==> src/rtl/wsc_pkg.sv <==
// Shared constants and state type for the 20x20 sliding-window scan controller.
package wsc_pkg;
    localparam int unsigned WIN    = 20;
    localparam int unsigned ADDR_W = 17;
    localparam int unsigned X_W    = 9;
    localparam int unsigned Y_W    = 8;
    localparam int unsigned COL_W  = 5;
    localparam int unsigned ENG_AW = 9;
    localparam int unsigned DATA_W = 32;

    typedef enum logic [2:0] {
        IDLE,
        FETCH,
        ROW_WAIT,
        EMIT,
        ADVANCE
    } state_t;
endpackage

==> src/rtl/wsc_if.sv <==
// Pixel-memory, integral-engine and window-handshake bundle of the scan controller.
interface wsc_if;
    import wsc_pkg::*;

    logic              pix_rd;
    logic [ADDR_W-1:0] pix_addr;
    logic [DATA_W-1:0] pix_data;
    logic              eng_we;
    logic [ENG_AW-1:0] eng_addr;
    logic [DATA_W-1:0] eng_data;
    logic              eng_done;
    logic              win_valid;
    logic [X_W-1:0]    win_x;
    logic [Y_W-1:0]    win_y;
    logic              win_ready;
    logic              busy;
    logic              frame_done;

    modport master (
        output pix_rd, pix_addr, eng_we, eng_addr, eng_data,
               win_valid, win_x, win_y, busy, frame_done,
        input  pix_data, eng_done, win_ready
    );

    modport slave (
        input  pix_rd, pix_addr, eng_we, eng_addr, eng_data,
               win_valid, win_x, win_y, busy, frame_done,
        output pix_data, eng_done, win_ready
    );
endinterface

==> src/rtl/wsc_addr_gen.sv <==
// Window position, row and column counters plus a multiplier-free pixel address accumulator.
module wsc_addr_gen
    import wsc_pkg::*;
#(
    parameter int unsigned IMG_W = 320,
    parameter int unsigned IMG_H = 240,
    parameter int unsigned STEP  = 4
) (
    input  logic              clk,
    input  logic              rst,
    input  logic              load,
    input  logic              rd_step,
    input  logic              row_step,
    input  logic              win_step,
    output logic [X_W-1:0]    wx,
    output logic [Y_W-1:0]    wy,
    output logic [COL_W-1:0]  col,
    output logic              row_last,
    output logic              frame_last,
    output logic [ADDR_W-1:0] pix_addr
);
    logic [COL_W-1:0]  r;
    logic [ADDR_W-1:0] win_base;
    logic [ADDR_W-1:0] row_base;
    logic              wrap;
    logic [Y_W:0]      wy_step;
    logic [X_W-1:0]    wx_next;
    logic [Y_W-1:0]    wy_next;
    logic [ADDR_W-1:0] win_base_next;

    // Next window: step right, or wrap to column 0 one stride further down.
    assign wrap          = (10'(wx) + 10'(STEP + WIN)) > 10'(IMG_W);
    assign wy_step       = 9'(wy) + 9'(STEP);
    assign frame_last    = wrap && ((wy_step + 9'(WIN)) > 9'(IMG_H));
    assign wx_next       = wrap ? '0 : wx + X_W'(STEP);
    assign wy_next       = wrap ? wy + Y_W'(STEP) : wy;
    assign win_base_next = wrap ? win_base - ADDR_W'(wx) + ADDR_W'(STEP * IMG_W)
                                : win_base + ADDR_W'(STEP);
    assign row_last      = (r == COL_W'(WIN - 1));

    always_ff @(posedge clk or posedge rst) begin
        if (rst) begin
            wx       <= '0;
            wy       <= '0;
            r        <= '0;
            col      <= '0;
            win_base <= '0;
            row_base <= '0;
            pix_addr <= '0;
        end else if (load) begin
            wx       <= '0;
            wy       <= '0;
            r        <= '0;
            col      <= '0;
            win_base <= '0;
            row_base <= '0;
            pix_addr <= '0;
        end else if (win_step) begin
            wx       <= wx_next;
            wy       <= wy_next;
            r        <= '0;
            col      <= '0;
            win_base <= win_base_next;
            row_base <= win_base_next;
            pix_addr <= win_base_next;
        end else if (row_step) begin
            r        <= r + COL_W'(1);
            col      <= '0;
            row_base <= row_base + ADDR_W'(IMG_W);
            pix_addr <= row_base + ADDR_W'(IMG_W);
        end else if (rd_step) begin
            col      <= col + COL_W'(1);
            pix_addr <= pix_addr + ADDR_W'(1);
        end
    end
endmodule

==> src/rtl/window_scan_ctrl.sv <==
// Frame scan controller: streams 20x20 windows row by row into the integral engine.
// Build option WSC_ABORT_EN adds an abort input that returns to IDLE from any state.
module window_scan_ctrl
    import wsc_pkg::*;
#(
    parameter int unsigned IMG_W = 320,
    parameter int unsigned IMG_H = 240,
    parameter int unsigned STEP  = 4
) (
    input  logic CLK,
    input  logic RESET,
    input  logic START,
`ifdef WSC_ABORT_EN
    input  logic abort,
`endif
    wsc_if.master bus
);
    state_t            state;
    logic              pix_rd_q;
    logic              eng_we_q;
    logic [ENG_AW-1:0] eng_addr_q;
    logic              win_valid_q;
    logic              busy_q;
    logic              frame_done_q;

    logic              abort_c;
    logic              load_c;
    logic              rd_step_c;
    logic              row_step_c;
    logic              win_step_c;
    logic              col_last_c;

    logic [X_W-1:0]    wx;
    logic [Y_W-1:0]    wy;
    logic [COL_W-1:0]  col;
    logic              row_last;
    logic              frame_last;
    logic [ADDR_W-1:0] pix_addr;

`ifdef WSC_ABORT_EN
    assign abort_c = abort;
`else
    assign abort_c = 1'b0;
`endif

    assign col_last_c = (col == COL_W'(WIN - 1));
    assign load_c     = !abort_c && (state == IDLE) && START;
    assign rd_step_c  = !abort_c && (state == FETCH) && pix_rd_q && !col_last_c;
    assign row_step_c = !abort_c && (state == ROW_WAIT) && bus.eng_done;
    assign win_step_c = !abort_c && (state == ADVANCE);

    wsc_addr_gen #(
        .IMG_W (IMG_W),
        .IMG_H (IMG_H),
        .STEP  (STEP)
    ) u_addr_gen (
        .clk        (CLK),
        .rst        (RESET),
        .load       (load_c),
        .rd_step    (rd_step_c),
        .row_step   (row_step_c),
        .win_step   (win_step_c),
        .wx         (wx),
        .wy         (wy),
        .col        (col),
        .row_last   (row_last),
        .frame_last (frame_last),
        .pix_addr   (pix_addr)
    );

    // Scan sequencer; every read is echoed as an engine write one cycle later.
    always_ff @(posedge CLK or posedge RESET) begin
        if (RESET) begin
            state        <= IDLE;
            pix_rd_q     <= 1'b0;
            eng_we_q     <= 1'b0;
            eng_addr_q   <= '0;
            win_valid_q  <= 1'b0;
            busy_q       <= 1'b0;
            frame_done_q <= 1'b0;
        end else begin
            eng_we_q     <= 1'b0;
            frame_done_q <= 1'b0;
            if (abort_c) begin
                state       <= IDLE;
                pix_rd_q    <= 1'b0;
                win_valid_q <= 1'b0;
                busy_q      <= 1'b0;
            end else begin
                case (state)
                    IDLE: begin
                        if (START) begin
                            state    <= FETCH;
                            pix_rd_q <= 1'b1;
                            busy_q   <= 1'b1;
                        end
                    end
                    FETCH: begin
                        eng_we_q   <= pix_rd_q;
                        eng_addr_q <= ENG_AW'(col);
                        if (pix_rd_q) begin
                            pix_rd_q <= !col_last_c;
                        end else begin
                            state <= ROW_WAIT;
                        end
                    end
                    ROW_WAIT: begin
                        if (bus.eng_done) begin
                            if (row_last) begin
                                state       <= EMIT;
                                win_valid_q <= 1'b1;
                            end else begin
                                state    <= FETCH;
                                pix_rd_q <= 1'b1;
                            end
                        end
                    end
                    EMIT: begin
                        if (bus.win_ready) begin
                            state       <= ADVANCE;
                            win_valid_q <= 1'b0;
                        end
                    end
                    ADVANCE: begin
                        if (frame_last) begin
                            state        <= IDLE;
                            busy_q       <= 1'b0;
                            frame_done_q <= 1'b1;
                        end else begin
                            state    <= FETCH;
                            pix_rd_q <= 1'b1;
                        end
                    end
                    default: state <= IDLE;
                endcase
            end
        end
    end

    assign bus.pix_rd     = pix_rd_q;
    assign bus.pix_addr   = pix_addr;
    assign bus.eng_we     = eng_we_q;
    assign bus.eng_addr   = eng_addr_q;
    // Memory data is passed straight through so it lands in the cycle it is returned.
    assign bus.eng_data   = eng_we_q ? bus.pix_data : '0;
    assign bus.win_valid  = win_valid_q;
    assign bus.win_x      = wx;
    assign bus.win_y      = wy;
    assign bus.busy       = busy_q;
    assign bus.frame_done = frame_done_q;
endmodule
==> src/flat_wrapper.sv <==
// flat-port wrapper written by rule: the top's interface ports become plain ports
module window_scan_ctrl_flat import wsc_pkg::*;
#(
    parameter int unsigned IMG_W = 320,
    parameter int unsigned IMG_H = 240,
    parameter int unsigned STEP  = 4
)
  (CLK, RESET, START, bus_pix_rd, bus_pix_addr, bus_eng_we, bus_eng_addr, bus_eng_data, bus_win_valid, bus_win_x, bus_win_y, bus_busy, bus_frame_done, bus_pix_data, bus_eng_done, bus_win_ready);
  wsc_if bus_i ();
  input  logic CLK;
  input  logic RESET;
  input  logic START;
  output wire logic [$bits(bus_i.pix_rd)-1:0] bus_pix_rd;
  output wire logic [$bits(bus_i.pix_addr)-1:0] bus_pix_addr;
  output wire logic [$bits(bus_i.eng_we)-1:0] bus_eng_we;
  output wire logic [$bits(bus_i.eng_addr)-1:0] bus_eng_addr;
  output wire logic [$bits(bus_i.eng_data)-1:0] bus_eng_data;
  output wire logic [$bits(bus_i.win_valid)-1:0] bus_win_valid;
  output wire logic [$bits(bus_i.win_x)-1:0] bus_win_x;
  output wire logic [$bits(bus_i.win_y)-1:0] bus_win_y;
  output wire logic [$bits(bus_i.busy)-1:0] bus_busy;
  output wire logic [$bits(bus_i.frame_done)-1:0] bus_frame_done;
  input wire logic [$bits(bus_i.pix_data)-1:0] bus_pix_data;
  input wire logic [$bits(bus_i.eng_done)-1:0] bus_eng_done;
  input wire logic [$bits(bus_i.win_ready)-1:0] bus_win_ready;
  assign bus_pix_rd = bus_i.pix_rd;
  assign bus_pix_addr = bus_i.pix_addr;
  assign bus_eng_we = bus_i.eng_we;
  assign bus_eng_addr = bus_i.eng_addr;
  assign bus_eng_data = bus_i.eng_data;
  assign bus_win_valid = bus_i.win_valid;
  assign bus_win_x = bus_i.win_x;
  assign bus_win_y = bus_i.win_y;
  assign bus_busy = bus_i.busy;
  assign bus_frame_done = bus_i.frame_done;
  assign bus_i.pix_data = bus_pix_data;
  assign bus_i.eng_done = bus_eng_done;
  assign bus_i.win_ready = bus_win_ready;
  window_scan_ctrl #(.IMG_W(IMG_W), .IMG_H(IMG_H), .STEP(STEP)) u_core (.CLK(CLK), .RESET(RESET), .START(START), .bus(bus_i));
endmodule
==> config.mk <==
export PLATFORM = ihp-sg13g2
export DESIGN_NAME = window_scan_ctrl_flat
export DESIGN_NICKNAME = d
export VERILOG_FILES = /design/src/rtl/wsc_pkg.sv /design/src/rtl/wsc_if.sv /design/src/rtl/wsc_addr_gen.sv /design/src/rtl/window_scan_ctrl.sv /design/src/flat_wrapper.sv
export SDC_FILE = /design/constraint.sdc
export NUM_CORES = 1
export LEC_CHECK = 0
export BUFFER_PORTS_ARGS = -buffer_cell sg13g2_buf_2
export CELL_PAD_IN_SITES_DETAIL_PLACEMENT = 0
export CELL_PAD_IN_SITES_GLOBAL_PLACEMENT = 1
export CORE_AREA = 30 30 180 183
export DETAILED_ROUTE_END_ITERATION = 8
export DIE_AREA = 0 0 210 213
export GPL_TIMING_DRIVEN = 0
export PLACE_DENSITY = 0.94
export REMOVE_ABC_BUFFERS = 1
export SETUP_SLACK_MARGIN = 0.4
export SYNTH_ARGS = -nofsm -noshare
export SYNTH_HDL_FRONTEND = slang
export SYNTH_SLANG_ARGS = --single-unit
==> constraint.sdc <==
create_clock -name CLK -period 2.1 [get_ports CLK]
set_clock_uncertainty 0.1 [all_clocks]
set_input_delay 0.105 -clock CLK [delete_from_list [all_inputs] [get_ports CLK]]
set_output_delay 0.105 -clock CLK [all_outputs]
set_load 0.005 [all_outputs]
==> impl_results.md, run 1 <==
- DR pass1 iterations: 4
- Seq pwr share: 44.9%
- Max H-tree Level: 4
- Clk sinks: between 80 and 90
- Slew Limit Fails: 0
- Class of the worst hold path: in -> reg
- Net switching power: 0.002161 W
- Placement Rows: 40
- Syn_area_per_cell: between 10 and 15 um^2
- Commonest non-fill, non-tap cell in the layout: buf_2
- CTS max path bufs: 2
- Setup WS post-layout: roughly 0.4 ns
- GP Congestion: 0.6262
- Vias/cell: 6.190
- CTS root buf: buf_8
- Period utilization: 80.80%
- Pint: 0.005296 W
- Average wire per standard cell: 27.89 um
- Multi-input logic area: 4872 um^2
- Pleak: 733.5 nW
- Run status: finished, violations left
- Setup-failing EPs final: 0
- Synth warn: 1
- Max-fanout violation count: 1
- R2R Path Start: u_core.u_addr_gen.wx[3]
- Synthesized cell area: 9765 um^2
- Worst VDD drop: between 7 and 8 mV
- Reg2Reg Capture Point: u_core.u_addr_gen.row_base[9]
- FF+latch count, synth: 87
- Aggregate global-route resource usage: between 6 and 7%
- DR WL Metal4: 1406 um
- Part of the power in combinational logic: 32.4%
- Skew-Pair Late Insertion Delay: 0.30 ns
- IO buf count: 108
- Layout Cells excl Fill: 842
- Reg clk slew, reported paths: ~0.030 ns
- Chip width: 210 um
- Clock Power Share: between 20% and 30%
- DR iter-0 viols: 228
- WP data required: 2.18 ns
- Worst R2R Setup Slack: around 0.40 ns
- Placed Cells: a little under 800
- Initial antenna violation count: 0
- Die Area: 44730 um^2
- Worst setup SP type: flip-flop
- I/O Pins: ~120
- Ratio of cells with drive above 1 in the final layout: 24.11%
- Critical Path Fanout Max: 5
- Unrepaired setup endpoints after global routing: yes
- Vert. Die Dim: between 200 and 250 um
- Sequential cell area: 4269 um^2
- Number of global-route vias before repair: ~5000
- Sequential area share after synthesis: 43.65%
- Max Cap Viol: 0
- Worst setup path start: u_core.u_addr_gen.wx[3]
- Synth Instances: 660
- Critical Setup Path Class: reg -> reg
- Initial core utilization: 43.13%
- Routed Antenna Nets: 0
- Post-route setup TNS: 0 ns
- Max_slew headroom: between 80 and 90%
- Slew @ Worst Pin: 0.4214 ns
- CP endpoint: u_core.u_addr_gen.row_base[9]
- R2R depth: 10
- Sw frac: 28.98%
- Congestion Overflow GR: 0
- DRC: 0
- Pre-CTS setup slack: -0.4165 ns
- P per Cell Area: 610.9 nW/um^2
- Via count: 5212
- Worst EP arrival: between 1.5 and 2 ns
- Util after Layout: 53.92%
- Tmin final: 1.697 ns
- Violated checks: max-fanout violations
- Final hold vios: 0
- Metal2 WL: approximately 11000 um
- Num CTS Buffers: 17
- Commonest non-fill, non-tap cells in the layout: 127 x buf_2, 83 x dfrbpq_1, 63 x buf_1
- Layout filler cell count: 1263
- Yosys cell types: 34
- Core region area: 22640 um^2
- Ant diodes: 0
- First-pass GRT wire length: between 30000 and 40000 um
- Post-DP HPWL: 17950 um
- Crit path capture type: flip-flop
- Metal3 WL post-DR: 11470 um
- Tap Count: 0
- Largest net degree at the start of global routing: 17
- Area delta synth->final: 25.03%
- Final net count: between 800 and 900
- Fmax: 0.5894 GHz
- WL final: 23490 um
- TritonCTS clock tree: done
==> Yosys cell counts (all sizes together) <==
| cell | number | area [um^2] |
|---|---|---|
| nand3b | 8 | 101.6 |
| or4 | 1 | 14.52 |
| nand3 | 32 | 290.3 |
| nor2b | 11 | 99.79 |
| xnor2 | 27 | 391.9 |
| or2 | 2 | 18.14 |
| and4 | 4 | 59.88 |
| and3 | 7 | 88.91 |
| xor2 | 23 | 333.8 |
| tielo | 1 | 7.258 |
| a21oi | 34 | 319.3 |
| nand2 | 54 | 395.5 |
| nand2b | 7 | 63.50 |
| inv | 35 | 190.5 |
| a22oi | 25 | 271.2 |
| a21o | 20 | 254.0 |
| mux2 | 8 | 147.0 |
| nor2 | 59 | 435.5 |
| nand4 | 18 | 196.0 |
| a221oi | 10 | 145.2 |
| nor4 | 6 | 65.32 |
| nor3 | 12 | 108.9 |
| dfrbpq | 87 | 4262 |
| buf | 63 | 542.5 |
| o21ai | 54 | 489.9 |
| and2 | 52 | 471.7 |
==> per-stage QoR <==
| step | area (um^2) | total power [W] | hold WS [ns] |
|---|---|---|---|
| floorplan | 9273 | 0.004569 | 0.1034 |
| global placement | 10250 | 0.005342 | 0.1824 |
| detailed placement | 10720 | 0.005469 | 0.1829 |
| CTS | 11890 | 0.007344 | 0.01401 |
| global route | 12210 | 0.007853 | 0.03090 |
| finish | 12210 | 0.007458 | 0.02822 |
==> layer usage <==
| layer | part of all wire, % | vias up | GRT usage (%) |
|---|---|---|---|
| Metal5 | 0 | - | 0 |
| Metal4 | 6.0 | 0 | 0.1180 |
| Metal3 | 49 | 168 | 11.88 |
| Metal2 | 45 | 2380 | 15.69 |
| Metal1 | - | 2664 | - |
==> layout make-up <==
type                       instances  area share (%)
multi-input combinational        474           39.90
sequential                        87           34.97
timing repair buffer             212           16.56
clock buffer                      17           6.138
inverter                          35           1.560
tie                                8          0.4756
clock inverter                     9          0.4012
==> kinds of logic (layout without fill, tap and decap cells) <==
family | count (synthesis) | in the layout | synth area share [%]
compound gates | 143 | 143 | 15.15
xor+xnor | 50 | 50 | 7.433
buf+inv | 98 | 273 | 7.507
flops | 87 | 87 | 43.65
mux | 8 | 8 | 1.505
other cells | 1 | 8 | 0.07433
simple gates | 273 | 273 | 24.68
==> power groups by stage <==
stage | logic [W] | clock network, W | registers [W]
2_1_floorplan | 0.00121 | 0 | 0.00336
3_3_place_gp | 0.00189 | 0 | 0.00345
3_5_place_dp | 0.00212 | 0 | 0.00335
4_1_cts | 0.00230 | 0.00170 | 0.00334
5_1_grt | 0.00268 | 0.00177 | 0.00340
6_report | 0.00242 | 0.00169 | 0.00335
==> worst min-delay path by stage <==
stage	from	to	slack [ns]	cells past startpoint
after floorplan	bus_win_ready	u_core.state[2]	0.10	2
final	bus_eng_done	u_core.bus.win_valid	0.03	4
after global routing	bus_eng_done	u_core.bus.win_valid	0.03	4
after detailed placement	u_core.u_addr_gen.win_base[1]	u_core.u_addr_gen.win_base[1]	0.18	1
after global placement	u_core.u_addr_gen.win_base[1]	u_core.u_addr_gen.win_base[1]	0.18	1
after CTS	bus_eng_done	u_core.bus.win_valid	0.01	4
==> sequential cells by signal (all words and copies together), names as in the netlist, 3 cells and up <==
register and count:
u_core.u_addr_gen.pix_addr 17, u_core.state 3, u_core.u_addr_gen.row_base 17, u_core.u_addr_gen.r 5, u_core.u_addr_gen.col 5, u_core.bus.eng_addr 5
u_core.u_addr_gen.wx 7, u_core.u_addr_gen.wy 6, u_core.u_addr_gen.win_base 17
==> critical path, stage by stage (launching register included) <==
cell and delay (ns):
dfrbpq_2 0.19, buf_8 0.08, nand2b_1 0.10, a221oi_1 0.23
o21ai_1 0.15, a21o_2 0.19, nand4_1 0.06, nand4_1 0.12
buf_4 0.12, o21ai_1 0.11, a21o_1 0.13
==> what timing repair did <==
action,in CTS,in global routing
pin swaps,16,26
setup endpoints to repair,54,52
cloned,0,0
gates resized for setup,48,42
hold buffers,1,0
endpoints found under the hold margin,4,0
setup buffers,21,18
No activity file was read; power rests on OpenSTA's default activity.
==> run 2, diff against run 1 <==
==> constraint.sdc (replaced) <==
create_clock -name CLK -period 1.7 [get_ports CLK]
set_clock_uncertainty 0.1 [all_clocks]
set_input_delay 0.085 -clock CLK [delete_from_list [all_inputs] [get_ports CLK]]
set_output_delay 0.085 -clock CLK [all_outputs]
set_load 0.005 [all_outputs]
==> run 2 against run 1 <==
The flow finishes with violations (max-fanout violations, negative setup slack). Worst setup slack lost 0.47 ns. Sequential share of layout area shrank 3.4 points. Flip-flop and latch count is the same. Utilization grew 5.9 points. Power grew 34%. Routed wire length grew 10%. Cell count grew 7.1%. Largest power group unchanged. Highest routed layer is now Metal5.
==> impl_results.md, run 2 (synthesis gave the netlist of run 1 again) <==
- Run status: finished, violations left
- Violated checks: max-fanout violations, negative setup slack
- Vias/cell: about 6.2
- Util after Layout: 59.86%
- Worst EP arrival: 1.83 ns
- Max Cap Viol: 0
- Pleak: roughly 700 nW
- DR pass1 iterations: 5
- Clk sinks: 87
- Worst VDD drop: 10.01 mV
- Post-DP HPWL: ~18000 um
- Die Area: between 40000 and 50000 um^2
- Reg clk slew, reported paths: about 0.03 ns
- CTS max path bufs: 2
- DR iter-0 viols: approximately 340
- IO buf count: 108
- Ratio of cells with drive above 1 in the final layout: between 30% and 40%
- Metal4 Track Usage GR: 0.09830%
- Setup WS post-layout: -0.06501 ns
- Initial core utilization: a little over two fifths
- Crit path capture type: flip-flop
- Layout Cells excl Fill: around 900
- Class of the worst hold path: in -> reg
- First-pass GRT wire length: 36790 um
- Tmin final: 1.765 ns
- Metal3 Usage GRT: about an eighth
- Fmax: 0.5666 GHz
- Congestion Overflow GR: 0
- Busiest grt layer: Metal2
- Slew @ Worst Pin: 0.4353 ns
- Max-fanout violation count: 1
- Routed Antenna Nets: 0
- Worst setup SP type: flip-flop
- P per Cell Area: 735.3 nW/um^2
- Unrepaired setup endpoints after global routing: yes
- Layout filler cell count: 1128
- Area delta synth->final: 38.80%
- Critical Setup Path Class: reg -> reg
- Max H-tree Level: 4
- Tap Count: 0
- Placed Cells: approximately 780
- Ant diodes: 0
- Post-DP Area: 10720 um^2
- Critical Path Fanout Max: 6
- Initial antenna violation count: 0
- Commonest non-fill, non-tap cells in the layout: 135 x buf_2, 89 x buf_1, 76 x dfrbpq_1
- Average wire per standard cell: about 29 um
- TritonCTS clock tree: done
- Vert. Die Dim: 213 um
- GRT Metal2 Usage: 16.85%
- Via count: 5634
- Largest net degree at the start of global routing: 17
- WL final: around 26000 um
- Design area: about 14000 um^2
- Max_slew headroom: 82.64%
- Number of global-route vias before repair: 5212
- Post-route setup TNS: -0.5010 ns
- Top Registers: u_core.u_addr_gen.pix_addr x17, u_core.u_addr_gen.row_base x17, u_core.u_addr_gen.win_base x17
- Aggregate global-route resource usage: 7.135%
- Period utilization: 103.8%
- Commonest non-fill, non-tap cell in the layout: buf_2
- Core region area: 22640 um^2
- Placement Rows: 40
- GP Congestion: 0.6262
- Chip width: 210 um
- WP data required: about 1.8 ns
- DRC: 0
- Hold_ws: 0.05178 ns
- Final hold vios: 0
- Slew Limit Fails: 0
- Setup-failing EPs final: 15
- CTS root buf: buf_8
- Final net count: 932
- Skew-Pair Late Insertion Delay: ~0.30 ns
- I/O Pins: roughly 120
- Num CTS Buffers: 17
## run 2: cell types whose count changed in the layout (fill, tap and decap cells not counted), sizes merged
cell | previous run | this run
buf | 228 | 287
dlygate4sd3 | 1 | 2
## run 2: worst paths after layout
kind                       cells after the start                     startpoint                             end  slack, ns
min reg2reg                                    1  u_core.u_addr_gen.win_base[1]   u_core.u_addr_gen.win_base[1]       0.19
max reg2reg                                   13        u_core.u_addr_gen.wx[3]  u_core.u_addr_gen.win_base[10]      -0.07
min in group asynchronous                      3                          RESET  u_core.u_addr_gen.row_base[16]       0.08
min                                            3                          START   u_core.u_addr_gen.row_base[7]       0.05
max                                           13        u_core.u_addr_gen.wx[3]  u_core.u_addr_gen.win_base[10]      -0.07
max in group asynchronous                      5                          RESET   u_core.u_addr_gen.row_base[3]       0.78
## run 2: what timing repair did
| item | 4_1_cts | 5_1_grt |
|---|---|---|
| setup buffers | 61 | 37 |
| hold buffers | 1 | 1 |
| setup endpoints to repair | 94 | 86 |
| endpoints found under the hold margin | 4 | 1 |
| pin swaps | 56 | 37 |
| resized for setup | 153 | 51 |
## run 2: metrics by stage
| stage | power, W | setup slack, ns |
|---|---|---|
| floorplan | 0.005644 | -0.2171 |
| global placement | 0.006599 | -1.311 |
| detailed placement | 0.006755 | -0.8165 |
| CTS | 0.009530 | 0.07069 |
| global route | 0.01044 | -0.1716 |
| finish | 0.009966 | -0.06501 |
## run 2: cell type report
class / instances / area [um^2] / area share (%)
timing repair buffer: 272 / 3213 / 23.71
clock buffer: 17 / 749.3 / 5.529
clock inverter: 9 / 48.99 / 0.3614
multi-input combinational: 474 / 5010 / 36.96
sequential: 87 / 4282 / 31.59
inverter: 35 / 192.3 / 1.419
tie: 8 / 58.06 / 0.4284
## run 2: per-layer routing
metal	part of all wire [%]	wire (um)
Metal5	0.015	4
Metal4	5.6	1447
Metal3	46	11990
Metal2	48	12430
## run 2: worst max-delay path, stage by stage (launching register included)
cell and delay (ns):
dfrbpq_2 0.19, buf_8 0.08, buf_1 0.07, and2_2 0.10
o21ai_1 0.14, a221oi_1 0.13, o21ai_1 0.13, buf_2 0.13
a21oi_2 0.08, buf_2 0.09, buf_8 0.08, buf_1 0.08
nand3b_1 0.17, o21ai_1 0.08
## run 2: report_power, final
part	internal, W	switching, W
Combinational	0.00191	0.00179
Sequential	0.00371	0.000457
Clock	0.00142	0.000670
